`config.mk`:
```
export PLATFORM = asap7
export DESIGN_NAME = controlador_io
export DESIGN_NICKNAME = d
export VERILOG_FILES = /design/src/rtl/controlador_io.sv
export SDC_FILE = /design/constraint.sdc
export NUM_CORES = 1
export LEC_CHECK = 0
export ABC_AREA = 1
export BUFFER_PORTS_ARGS = -buffer_cell BUFx3_ASAP7_75t_R
export CORE_ASPECT_RATIO = 1.4
export CORE_MARGIN = 1
export CORE_UTILIZATION = 59
export CORNER = BC
export DETAILED_ROUTE_END_ITERATION = 7
export GPL_TIMING_DRIVEN = 0
export PLACE_DENSITY = 0.93
export SLEW_MARGIN = 15
export SYNTH_ARGS = -nofsm -noshare
export SYNTH_HDL_FRONTEND = slang
export SYNTH_SLANG_ARGS = --single-unit
```
`constraint.sdc`:
```
# times in ps, capacitances in fF
create_clock -name clock -period 474 [get_ports clock]
set_input_delay 47.4 -clock clock [delete_from_list [all_inputs] [get_ports clock]]
set_output_delay 47.4 -clock clock [all_outputs]
set_load 5 [all_outputs]
```
`src/rtl/controlador_io.sv`:
```
// I/O sequencer for IN, OUT and HALT: stalls the PC, debounces the confirm/resume keys,
// captures synchronised switches for IN and holds the display register for OUT.
module controlador_io #(
  parameter int DATA_WIDTH      = 32,
  parameter int SW_WIDTH        = 16,
  parameter int DEBOUNCE_CYCLES = 4
) (
  input  logic                  clock,
  input  logic                  reset,
  input  logic                  isIn,
  input  logic                  isOut,
  input  logic                  isHalt,
  input  logic                  btnConfirm,
  input  logic                  btnResume,
  input  logic [SW_WIDTH-1:0]   switches,
  input  logic [DATA_WIDTH-1:0] outData,
  output logic                  stall,
  output logic [DATA_WIDTH-1:0] inData,
  output logic                  inValid,
  output logic [DATA_WIDTH-1:0] display,
  output logic                  displayValid,
  output logic                  halted
);

  localparam int CNT_W = $clog2(DEBOUNCE_CYCLES + 1);
  localparam logic [CNT_W-1:0] CNT_LAST = CNT_W'(DEBOUNCE_CYCLES - 1);
  localparam int BTN_CONFIRM = 0;
  localparam int BTN_RESUME  = 1;

  typedef enum logic [1:0] {
    IDLE    = 2'd0,
    IN_WAIT = 2'd1,
    IN_DONE = 2'd2,
    HALTED  = 2'd3
  } state_t;

  state_t                state_q, state_d;
  logic [1:0]            btn_raw;
  logic [1:0]            btn_meta_q, btn_sync_q;
  logic [1:0]            deb_q, deb_dly_q;
  logic [CNT_W-1:0]      cnt_q [2];
  logic [1:0]            press;
  logic [SW_WIDTH-1:0]   sw_meta_q, sw_sync_q;
  logic [DATA_WIDTH-1:0] in_data_q, in_data_d;
  logic [DATA_WIDTH-1:0] display_q, display_d;
  logic                  disp_valid_q, disp_valid_d;

  assign btn_raw = {btnResume, btnConfirm};

  // Both keys share one synchroniser/debouncer structure; a level change needs
  // DEBOUNCE_CYCLES consecutive disagreeing samples before deb follows it.
  always_ff @(posedge clock or posedge reset) begin
    if (reset) begin
      btn_meta_q <= '0;
      btn_sync_q <= '0;
      deb_q      <= '0;
      deb_dly_q  <= '0;
      for (int i = 0; i < 2; i++) cnt_q[i] <= '0;
    end else begin
      btn_meta_q <= btn_raw;
      btn_sync_q <= btn_meta_q;
      deb_dly_q  <= deb_q;
      for (int i = 0; i < 2; i++) begin
        if (btn_sync_q[i] == deb_q[i]) begin
          cnt_q[i] <= '0;
        end else if (cnt_q[i] == CNT_LAST) begin
          deb_q[i] <= btn_sync_q[i];
          cnt_q[i] <= '0;
        end else begin
          cnt_q[i] <= cnt_q[i] + 1'b1;
        end
      end
    end
  end

  assign press = deb_q & ~deb_dly_q;

  always_ff @(posedge clock or posedge reset) begin
    if (reset) begin
      sw_meta_q    <= '0;
      sw_sync_q    <= '0;
      state_q      <= IDLE;
      in_data_q    <= '0;
      display_q    <= '0;
      disp_valid_q <= 1'b0;
    end else begin
      sw_meta_q    <= switches;
      sw_sync_q    <= sw_meta_q;
      state_q      <= state_d;
      in_data_q    <= in_data_d;
      display_q    <= display_d;
      disp_valid_q <= disp_valid_d;
    end
  end

  // Strobes are only decoded in IDLE; elsewhere the PC is frozen and press
  // pulses not consumed by the current state are simply dropped.
  always_comb begin
    state_d      = state_q;
    in_data_d    = in_data_q;
    display_d    = display_q;
    disp_valid_d = disp_valid_q;
    stall        = 1'b0;
    inValid      = 1'b0;
    halted       = 1'b0;
    unique case (state_q)
      IDLE: begin
        if (isHalt) begin
          state_d = HALTED;
          stall   = 1'b1;
        end else if (isIn) begin
          state_d = IN_WAIT;
          stall   = 1'b1;
        end else if (isOut) begin
          display_d    = outData;
          disp_valid_d = 1'b1;
        end
      end
      IN_WAIT: begin
        stall = 1'b1;
        if (press[BTN_CONFIRM]) begin
          in_data_d = DATA_WIDTH'(sw_sync_q);
          state_d   = IN_DONE;
        end
      end
      IN_DONE: begin
        inValid = 1'b1;
        state_d = IDLE;
      end
      HALTED: begin
        halted = 1'b1;
        stall  = ~press[BTN_RESUME];
        if (press[BTN_RESUME]) state_d = IDLE;
      end
      default: state_d = IDLE;
    endcase
  end

  assign inData       = in_data_q;
  assign display      = display_q;
  assign displayValid = disp_valid_q;

endmodule

```
==> impl_results.md, run 1 <==
* Status: finished clean
* Final core utilization at 0.780
* Layout area overhead at 29.9%
* CTS tree: done
* Nets at between 600 and 700
* CTS buffer count at 9
* WL per Instance at ~1.5 um
* Ports at around 120
* Hold Path End: sw_meta_q[8]
* Fmax at 3700 MHz
* Relative slew slack at 0.659
* Post-cts hold buffer count at 18
* Worst-Skew Late Latency at about 50 ps
* Vias in the first global route at 4169
* Setup-failing EPs final at 0
* Clock slew at the register clock pins of the worst setup and hold paths at 22 ps
* Type of origin of the critical path: register
* Critical path endpoint category: output pin
* Worst-path fanout max at 10
* Fill cells at between 500 and 600
* Post-CTS Setup Bufs at 0
* Setup tns final at 0 ps
* Final worst-path setup slack at 204 ps
* Post-route ant nets at 0
* Critical Path RT at 427 ps
* Reg-to-reg startpoint: state_q[0]
* Worst Hold Class: in2reg
* Fin area at between 80 and 90 um^2
* Pwr per Cell Area at between 15000 and 20000 mW/mm^2
* Final wirelength at 1.13 mm
* Yosys reg bits at between 90 and 100
* Diodes inserted at 0
* Critical path type: reg2out
* GPL Wtd Cong at 0.544
* Bufs on Longest Clock Path at 2
* M4 GRT Util at 0.0429
* Setup WS pre-CTS at 258 ps
* Most frequent cells in the layout: BUFx3 (109), DFFASRHQNx1 (97), TIEHIx1 (97)
* Max_cap viols at 0
* Largest net degree at the start of global routing at 55
* DR iter-0 viols at 60
* Compound-Gate Fraction of Synth Area at 0.0948
* Share of cells above drive strength 1 at 0.379
* Reg2reg end: display[14]
* Via density at 5.46
* Starting Density at 0.601
* Pre-antenna DRT Iters at 4
* Commonest non-fill, non-tap cell in the layout: BUFx3
* R2R cell count at 4
* WL M2 at 326 um
* IO Port Bufs at between 100 and 150
* CTS root buf: BUFx4
* Hold Path Cell Cnt at 2
* Hold_sp: switches[8]
* DR DRC count at 0
* Hpwl dp at 913 um
* Adder-Cell Fraction of Synth Area at 0
* M3 usage at 0.205
* First-pass GRT wire length at 1.86 mm
* Fin. Hold Viols at 0
* Gr usage total at 0.0909
* Die area at 161 um^2
* Avg Cell Area, Syn at 0.169 um^2
* Post-CTS resize count at 0
* Yosys warning count at 1
* Minimum clock period at 270 ps
* H-tree depth at 3
* XOR/XNOR Fraction of Synth Area at 0.00480
* Area after DPL at about 84 um^2
* Post-synthesis cell area at between 60 and 70 um^2
* Main combinational cell family by area after synthesis: simple AND/OR/NAND/NOR gates
* Static leakage at 41.8 nW
* Hold Slack at 5.56 ps
* Die height at 14.6 um
* Busiest grt layer: M3
* Die width at approximately 11 um
* Unrepaired setup endpoints after global routing: no
* Max IR drop VDD at around 0.0043 V
* Clk sink count at 97
* Simple-Gate Fraction of Synth Area at 0.236
* Grt ovf at 0
* Post-synthesis cell type count at 28
* Worst Tran Pin Value at between 100 and 150 ps
* Register area share after synthesis at 0.550
* GR Util M2 at 0.157
* DR vias at 4037
* Core area at 111 um^2
* Post-Synthesis Cells at ~400
* Final Slew Violations at 0
* R2R Setup Slk at 294 ps
* Final Cycle Share at 0.570
* Clock skew at 4.08 ps
* M3 wire len at 624 um
* Wire length on M4 at between 100 and 150 um
* CP Data Arrival Time at 223 ps
* Cell row count at 46
## cells in the mapped netlist
master       instances  area, um^2
NOR2x2               9        1.31
BUFx3                3       0.262
NOR2x1              13        1.14
OA21x2              17        1.74
OAI21x1             34        3.97
NOR3x2               1       0.292
BUFx12f              4        1.05
NAND3x1             33        5.29
INVx1               76        3.32
AND2x4               1       0.146
INVx3                1      0.0729
XOR2x2               2       0.321
NAND2x1             13        1.14
BUFx6f               7        1.02
DFFASRHQNx1         97        36.8
BUFx2               17        1.24
AND3x1              20        1.75
AO211x2              1       0.233
AOI22x1              1       0.146
INVx6                1       0.117
AND2x2               4       0.350
TIEHIx1              1      0.0437
TIELOx1              1      0.0437
INVx2                1      0.0583
BUFx4f               3       0.350
AO21x1               3       0.262
NAND2x2             30        4.37
INVx4                1      0.0875
## stage by stage
| step | instances | power, mW |
|---|---|---|
| 2_1_floorplan | 506 | 1.04 |
| 3_3_place_gp | 704 | 1.20 |
| 3_5_place_dp | 705 | 1.22 |
| 4_1_cts | 739 | 1.38 |
| 5_1_grt | 739 | 1.41 |
| 6_report | 739 | 1.37 |
## where the power goes
part	internal (mW)	total (mW)	leakage (nW)	switching [mW]
combinational	0.310	0.753	29.4	0.443
clock	0.0565	0.164	1.10	0.107
sequential	0.407	0.454	11.3	0.0469
total	0.774	1.37	41.8	0.597
## state kept, by name, summed over array words and instances (netlist names)
name	cells
displayValid	1
deb_q	2
deb_dly_q	2
btn_meta_q	2
btn_sync_q	2
state_q	2
sw_sync_q	16
inData	16
sw_meta_q	16
cnt_q	6
display	32
## area by class of cell
class / instances / area (um^2) / area share
plain buffers: 34 / 3.92 / 0.0451
clock buffers: 10 / 0.991 / 0.0114
clock inverters: 6 / 0.510 / 0.00587
inverters: 80 / 3.69 / 0.0425
multi-input cells: 182 / 22.5 / 0.258
flip-flops and latches: 97 / 36.8 / 0.423
well taps: 92 / 2.68 / 0.0309
tie cells: 113 / 4.94 / 0.0569
repair buffers: 125 / 10.9 / 0.126
## worst max-delay path by stage
stage / cells after the start / endpoint / startpoint
finish: 4 / stall / state_q[0]
CTS: 4 / stall / state_q[0]
floorplan: 1 / btn_meta_q[0] / reset
global route: 4 / stall / state_q[0]
global placement: 2 / inData[0] / reset
detailed placement: 4 / stall / state_q[0]
## worst max-delay path: stages (launching register included)
cell	delay [ps]
DFFASRHQNx1	65
NAND3x1	47
BUFx6f	26
AO21x1	16
BUFx3	17
## metal layers
| metal | up-vias | share of wire |
|---|---|---|
| M1 | 1564 | - |
| M2 | 2168 | 0.29 |
| M3 | 227 | 0.55 |
| M4 | 78 | 0.10 |
| M5 | 0 | 0.055 |
| M6 | 0 | 0 |
| M7 | - | 0 |
## kinds of logic (layout without fill, tap and decap cells)
family	after synthesis	after routing
XOR/XNOR	2	2
buffers and inverters	114	255
AND/OR/NAND/NOR	124	124
other	2	113
AO/OA/AOI/OAI	56	56
flip-flops	97	97
No activity file was read; power rests on OpenSTA's default activity.
==> run 2: changes to the inputs <==
--- a/config.mk
+++ b/config.mk
@@ -9,11 +9,11 @@
 export BUFFER_PORTS_ARGS = -buffer_cell BUFx3_ASAP7_75t_R
 export CORE_ASPECT_RATIO = 1.4
 export CORE_MARGIN = 1
-export CORE_UTILIZATION = 59
+export CORE_UTILIZATION = 49
 export CORNER = BC
 export DETAILED_ROUTE_END_ITERATION = 7
 export GPL_TIMING_DRIVEN = 0
-export PLACE_DENSITY = 0.93
+export PLACE_DENSITY = 0.83
 export SLEW_MARGIN = 15
 export SYNTH_ARGS = -nofsm -noshare
 export SYNTH_HDL_FRONTEND = slang
==> constraint.sdc (replaced) <==
# times in ps, capacitances in fF
create_clock -name clock -period 215 [get_ports clock]
set_input_delay 21.5 -clock clock [delete_from_list [all_inputs] [get_ports clock]]
set_output_delay 21.5 -clock clock [all_outputs]
set_load 5 [all_outputs]
==> impl_results.md, run 2 (synthesis results as in run 1) <==
* Final wirelength at 1.28 mm (+14%)
* Starting Density at 0.504 (-0.0967)
* Top layer in use: M5
* Die area at 188 um^2 (+17%)
* Die width at 11.9 um (+8.0%)
* H-tree depth at 3 (unchanged)
* Critical path endpoint category: output pin
* Post-route ant nets at 0 (unchanged)
* R2R cell count at 6 (+2)
* Worst-path fanout max at 3 (-7)
* Worst Tran Pin Value at 106 ps (-2.87 ps)
* Largest net degree at the start of global routing at 55 (unchanged)
* Type of origin of the critical path: register
* Fill cells at 609 (+7.8%)
* Die height at 15.8 um (+8.4%)
* Max FFs per register at 32 (unchanged)
* Fin area at 95.7 um^2 (+10%)
* Max IR drop VDD at 0.0101 V (+140%)
* Bufs on Longest Clock Path at 2 (unchanged)
* Final Slew Violations at 0 (unchanged)
* CTS root buf: BUFx4
* Reg-to-reg startpoint: state_q[0]
* Slowest stage cell, crit path: DFFASRHQNx1
* DR iter-0 viols at 67 (+12%)
* Critical path type: reg2out
* Fmax at 4920 MHz
* Setup WS pre-CTS at 24.7 ps (-233 ps)
* Hold Path Cell Cnt at 3 (+1)
* Cell row count at 50 (+8.7%)
* Clock skew at 3.97 ps (-0.113 ps)
* Final core utilization at 0.721 (-0.0592)
* Diodes inserted at 0 (unchanged)
* Critical path cell sequence: INVx1 > NAND2x1 > AND2x2 > AO21x1 > BUFx3
* Critical Path RT at 194 ps (-233 ps)
* WL M2 at 376 um (+15%)
* Worst-Skew Late Latency at 49 ps (about the same)
* Layout area overhead at 43.0%
* Final worst-path setup slack at 11.6 ps (-192 ps)
* CTS buffer count at 9 (unchanged)
* Gr usage total at 0.0896 (-0.00138)
* Footprint of the multi-input gates at 22.6 um^2 (+0.58%)
* Minimum clock period at approximately 200 ps
* Ports at 123 (unchanged)
* Via density at 5.23 (-4.3%)
* Worst Hold Class: in2reg
* CP startpoint: deb_q[1]
* Grt ovf at 0 (unchanged)
* IO Port Bufs at 106 (unchanged)
* Buf/Inv on CP at 2 (unchanged)
* CP Data Arrival Time at 182 ps (-41 ps)
* Max_cap viols at 0 (unchanged)
* Commonest non-fill, non-tap cell in the layout: BUFx2
* Clk sink count at 97 (unchanged)
* CP Depth at 5 (+1)
* First-pass GRT wire length at 2.14 mm (+15%)
* GPL Wtd Cong at 0.571 (+5.1%)
* Total power after layout at 3.14 mW (+130%)
* Area after DPL at 84.3 um^2 (+0.28%)
* Setup-failing EPs final at 0 (unchanged)
* Static leakage at 46.9 nW (+12%)
* Critical Path Max Stage Delay at 48 ps (-18 ps)
* Final Cycle Share at 0.946
* Relative slew slack at 0.668 (+0.00897)
* Vias in the first global route at 4641 (+11%)
* Setup tns final at 0 ps (unchanged)
* Status: finished clean
* Core area at 133 um^2 (+19%)
* Pre-antenna DRT Iters at 4 (unchanged)
* Unrepaired setup endpoints after global routing: no
* Worst path top cell family by delay: flip-flops
* Wire length on M4 at 134 um (+16%)
* Hold_sp: isHalt
* Share of cells above drive strength 1 at 0.467 (+0.0881)
* Pwr per Cell Area at 32800 mW/mm^2 (+110%)
* Fin. Hold Viols at 0 (unchanged)
* Nets at 802 (+15%)
* WL per Instance at 1.50 um (-1.5%)
* DR DRC count at 0 (unchanged)
* Clock slew at the register clock pins of the worst setup and hold paths at 23 ps (about the same)
* DR vias at 4456 (+10%)
* CTS tree: done
* M3 wire len at 708 um (+13%)
* Hpwl dp at 923 um (+1.2%)
* Most frequent cells in the layout: BUFx2 (137), BUFx3 (112), DFFASRHQNx1 (97), TIEHIx1 (97), INVx1 (75)
* Reg area at 36.8 um^2 (unchanged)
## run 2: changes by cell type in the layout (fill, tap and decap cells not counted), moves of 2 or more
cell,delta
BUFx2,+101
INVx3,-3
CKINVDCx6p67,+2
BUFx3,+3
## run 2: metrics by stage
step           std cells  hold slack (ps)
6_report             852             2.45
5_1_grt              852           0.0183
4_1_cts              849           0.0362
3_5_place_dp         713             21.8
3_3_place_gp         712             21.7
2_1_floorplan        506             11.5
## run 2: worst paths after layout
kind | to | slack, ps
max | stall | 12
min | state_q[1] | 2
max reg2reg | display[27] | 50
min reg2reg | sw_sync_q[10] | 29
max in group asynchronous | inData[6] | 117
min in group asynchronous | display[10] | 10
## run 2: report_power, final
group	total, mW	switching (mW)	leakage (nW)	internal (mW)
logic	1.73	1.01	34.2	0.724
registers	0.992	0.0939	11.3	0.898
clock network	0.415	0.257	1.45	0.159
## run 2: repair_timing
action	in CTS	in global routing
setup buffers	1	2
hold endpoints to repair	93	3
setup endpoints to repair	1	1
resized for setup	1	0
hold buffers	119	1
cloned	0	0
pin swaps	0	1
## run 2: worst min-delay path: stages
cell,delay (ps)
BUFx3,13
OA21x2,17
AO21x1,13
## run 2: area by class of cell
| class | instances | area share |
|---|---|---|
| plain buffers | 34 | 0.0410 |
| clock buffers | 10 | 0.0120 |
| clock inverters | 6 | 0.0114 |
| inverters | 80 | 0.0386 |
| multi-input cells | 182 | 0.236 |
| flip-flops and latches | 97 | 0.384 |
| well taps | 100 | 0.0305 |
| tie cells | 113 | 0.0517 |
| repair buffers | 230 | 0.194 |
## run 2: layer usage
metal  GRT usage  up-vias
M7             0        -
M4        0.0405       70
M6             0        0
M3         0.200      249
M1             -     1773
M2         0.166     2364
M5        0.0289        0
==> run 3: changes to the inputs <==
--- a/config.mk
+++ b/config.mk
@@ -13,7 +13,8 @@
 export CORNER = BC
 export DETAILED_ROUTE_END_ITERATION = 7
 export GPL_TIMING_DRIVEN = 0
-export PLACE_DENSITY = 0.83
+export HOLD_SLACK_MARGIN = 12.0
+export PLACE_DENSITY_LB_ADDON = 0.25
 export SLEW_MARGIN = 15
 export SYNTH_ARGS = -nofsm -noshare
 export SYNTH_HDL_FRONTEND = slang
==> impl_results.md, run 3 (synthesis results as in run 1) <==
* Minimum clock period at 202 ps (-1.87 ps)
* Share of cells above drive strength 1 at 0.503 (+0.0363)
* Ports at 123 (unchanged)
* Fin. Hold Viols at 0 (unchanged)
* Critical path cell sequence: BUFx3 > NAND3x2 > BUFx6f > AO21x1 > BUFx3
* Cell mode on critical path: BUFx3
* Worst-Skew Late Latency at 49 ps (about the same)
* DR DRC count at 0 (unchanged)
* Cell row count at 50 (unchanged)
* Final Cycle Share at 0.938 (-0.00868)
* Hold Path End: sw_meta_q[0]
* Die height at 15.8 um (unchanged)
* H-tree depth at 3 (unchanged)
* Clk sink count at 97 (unchanged)
* Reg area at 36.8 um^2 (unchanged)
* Most frequent cells in the layout: BUFx2 (193), BUFx3 (112), DFFASRHQNx1 (97), TIEHIx1 (97), INVx1 (75)
* Status: finished clean
* Largest net degree at the start of global routing at 52 (-5.5%)
* Hold Path Cell Cnt at 5 (+2)
* Bufs on Longest Clock Path at 2 (unchanged)
* Pwr per Cell Area at 31400 mW/mm^2 (-4.4%)
* IO Port Bufs at 106 (unchanged)
* Unrepaired setup endpoints after global routing: no
* Die width at 11.9 um (unchanged)
* Footprint of the multi-input gates at 22.6 um^2 (unchanged)
* Clock skew at 3.30 ps (-0.663 ps)
* Type of origin of the critical path: register
* Diodes inserted at 0 (unchanged)
* Via density at 5.25 (+0.37%)
* CTS buffer count at 9 (unchanged)
* Max_cap viols at 0 (unchanged)
* Gr usage total at 0.0887 (-0.000828)
* Static leakage at 50.9 nW (+8.5%)
* Vias in the first global route at 4718 (+1.7%)
* WL per Instance at 1.45 um (-3.5%)
* DR iter-0 viols at 150 (+120%)
* Max IR drop VDD at 0.0139 V (+37%)
* Worst Tran Pin Value at 124 ps (+17.8 ps)
* Reg2reg end: display[10]
* DR vias at 4761 (+6.8%)
* Core area at 133 um^2 (unchanged)
* Area after DPL at 84.3 um^2 (unchanged)
* Worst Hold Class: in2reg
* Fin area at 99.5 um^2 (+4.0%)
* Setup-failing EPs final at 0 (unchanged)
* GPL Wtd Cong at 0.537 (-6.1%)
* Commonest non-fill, non-tap cell in the layout: BUFx2
* R2R cell count at 7 (+1)
* CTS root buf: BUFx4
* Critical path type: reg2out
* Final Slew Violations at 0 (unchanged)
* Clock slew at the register clock pins of the worst setup and hold paths at 24 ps (about the same)
* Worst path top cell family by delay: buffers and inverters
* Relative slew slack at 0.612 (-0.0557)
* Grt ovf at 0 (unchanged)
* Hold_sp: switches[0]
* Critical path endpoint category: output pin
* Buf/Inv on CP at 3 (+1)
* Pre-antenna DRT Iters at 3 (-1)
* CTS tree: done
* Post-route ant nets at 0 (unchanged)
* Final wirelength at 1.32 mm (+2.7%)
* Max FFs per register at 32 (unchanged)
* Worst-path fanout max at 10 (+7)
* Nets at 857 (+6.9%)
* Final core utilization at 0.750 (+0.0286)
* Fill cells at 605 (-0.66%)
* First-pass GRT wire length at 2.14 mm (unchanged)
* Reg-to-reg startpoint: state_q[0]
* Fmax at 4960 MHz (+0.93%)
* Hpwl dp at 884 um (-4.3%)
* Critical Path RT at 194 ps (about the same)
* Starting Density at 0.504 (unchanged)
* R2R Setup Slk at 39 ps (-10 ps)
* Layout area overhead at 48.7%
* Die area at 188 um^2 (unchanged)
* Slowest stage cell, crit path: DFFASRHQNx1
* Critical Path Max Stage Delay at 47 ps (about the same)
* CP Data Arrival Time at 180 ps (-2 ps)
-- run 3: area by class of cell --
class	instances	share of cell area
Tap cell	100	0.0293
Inverter	80	0.0371
Buffer	34	0.0394
Multi-Input combinational cell	182	0.227
Clock inverter	6	0.0104
Tie cell	113	0.0497
Sequential cell	97	0.370
Clock buffer	10	0.00997
Timing Repair Buffer	285	0.227
-- run 3: how the worst max path moves through the flow --
stage | start | endpoint | slack, ps | cells past startpoint
6_report | state_q[0] | stall | 13 | 5
5_1_grt | deb_q[1] | stall | 6 | 5
4_1_cts | state_q[0] | stall | 2 | 4
3_5_place_dp | state_q[0] | stall | 26 | 4
3_3_place_gp | reset | sw_sync_q[0] | -41 | 2
2_1_floorplan | reset | btn_meta_q[0] | 16 | 1
-- run 3: report_power, final --
group / total, mW / switching (mW) / internal (mW)
registers: 0.994 / 0.0956 / 0.898
clock network: 0.382 / 0.252 / 0.130
logic: 1.75 / 1.01 / 0.738
-- run 3: worst reg2reg max path, stage delays in order, from the launching register on --
cell,delay [ps]
DFFASRHQNx1,47
BUFx3,21
INVx4,11
NOR3x2,19
BUFx4f,28
NAND3x1,14
BUFx2,18
NAND2x2,7
-- run 3: routing by layer --
metal | routed length, um | vias up | track usage
M5 | 62 | 0 | 0.0324
M7 | 0 | - | 0
M1 | - | 1883 | -
M6 | 0 | 0 | 0
M4 | 133 | 74 | 0.0374
M3 | 714 | 268 | 0.194
M2 | 406 | 2536 | 0.169
-- run 3: what timing repair did --
action / CTS / global route
hold buffers: 148 / 27
resized for setup: 1 / 0
hold endpoints to repair: 98 / 14
endpoints found under the setup margin: 1 / 1
setup buffers: 1 / 2
pin swaps: 0 / 1
-- run 3: per-stage QoR --
step	setup WS, ps	total power, mW	TNS [ps]	hold slack (ps)	cells
CTS	2.04	3.12	0	-9.65	878
finish	13.4	3.12	0	14.7	907
floorplan	15.8	2.29	0	11.5	506
global route	6.27	3.22	0	13.5	907
detailed placement	25.9	2.68	0	21.7	713
global placement	-41.2	2.66	-3556	21.7	712
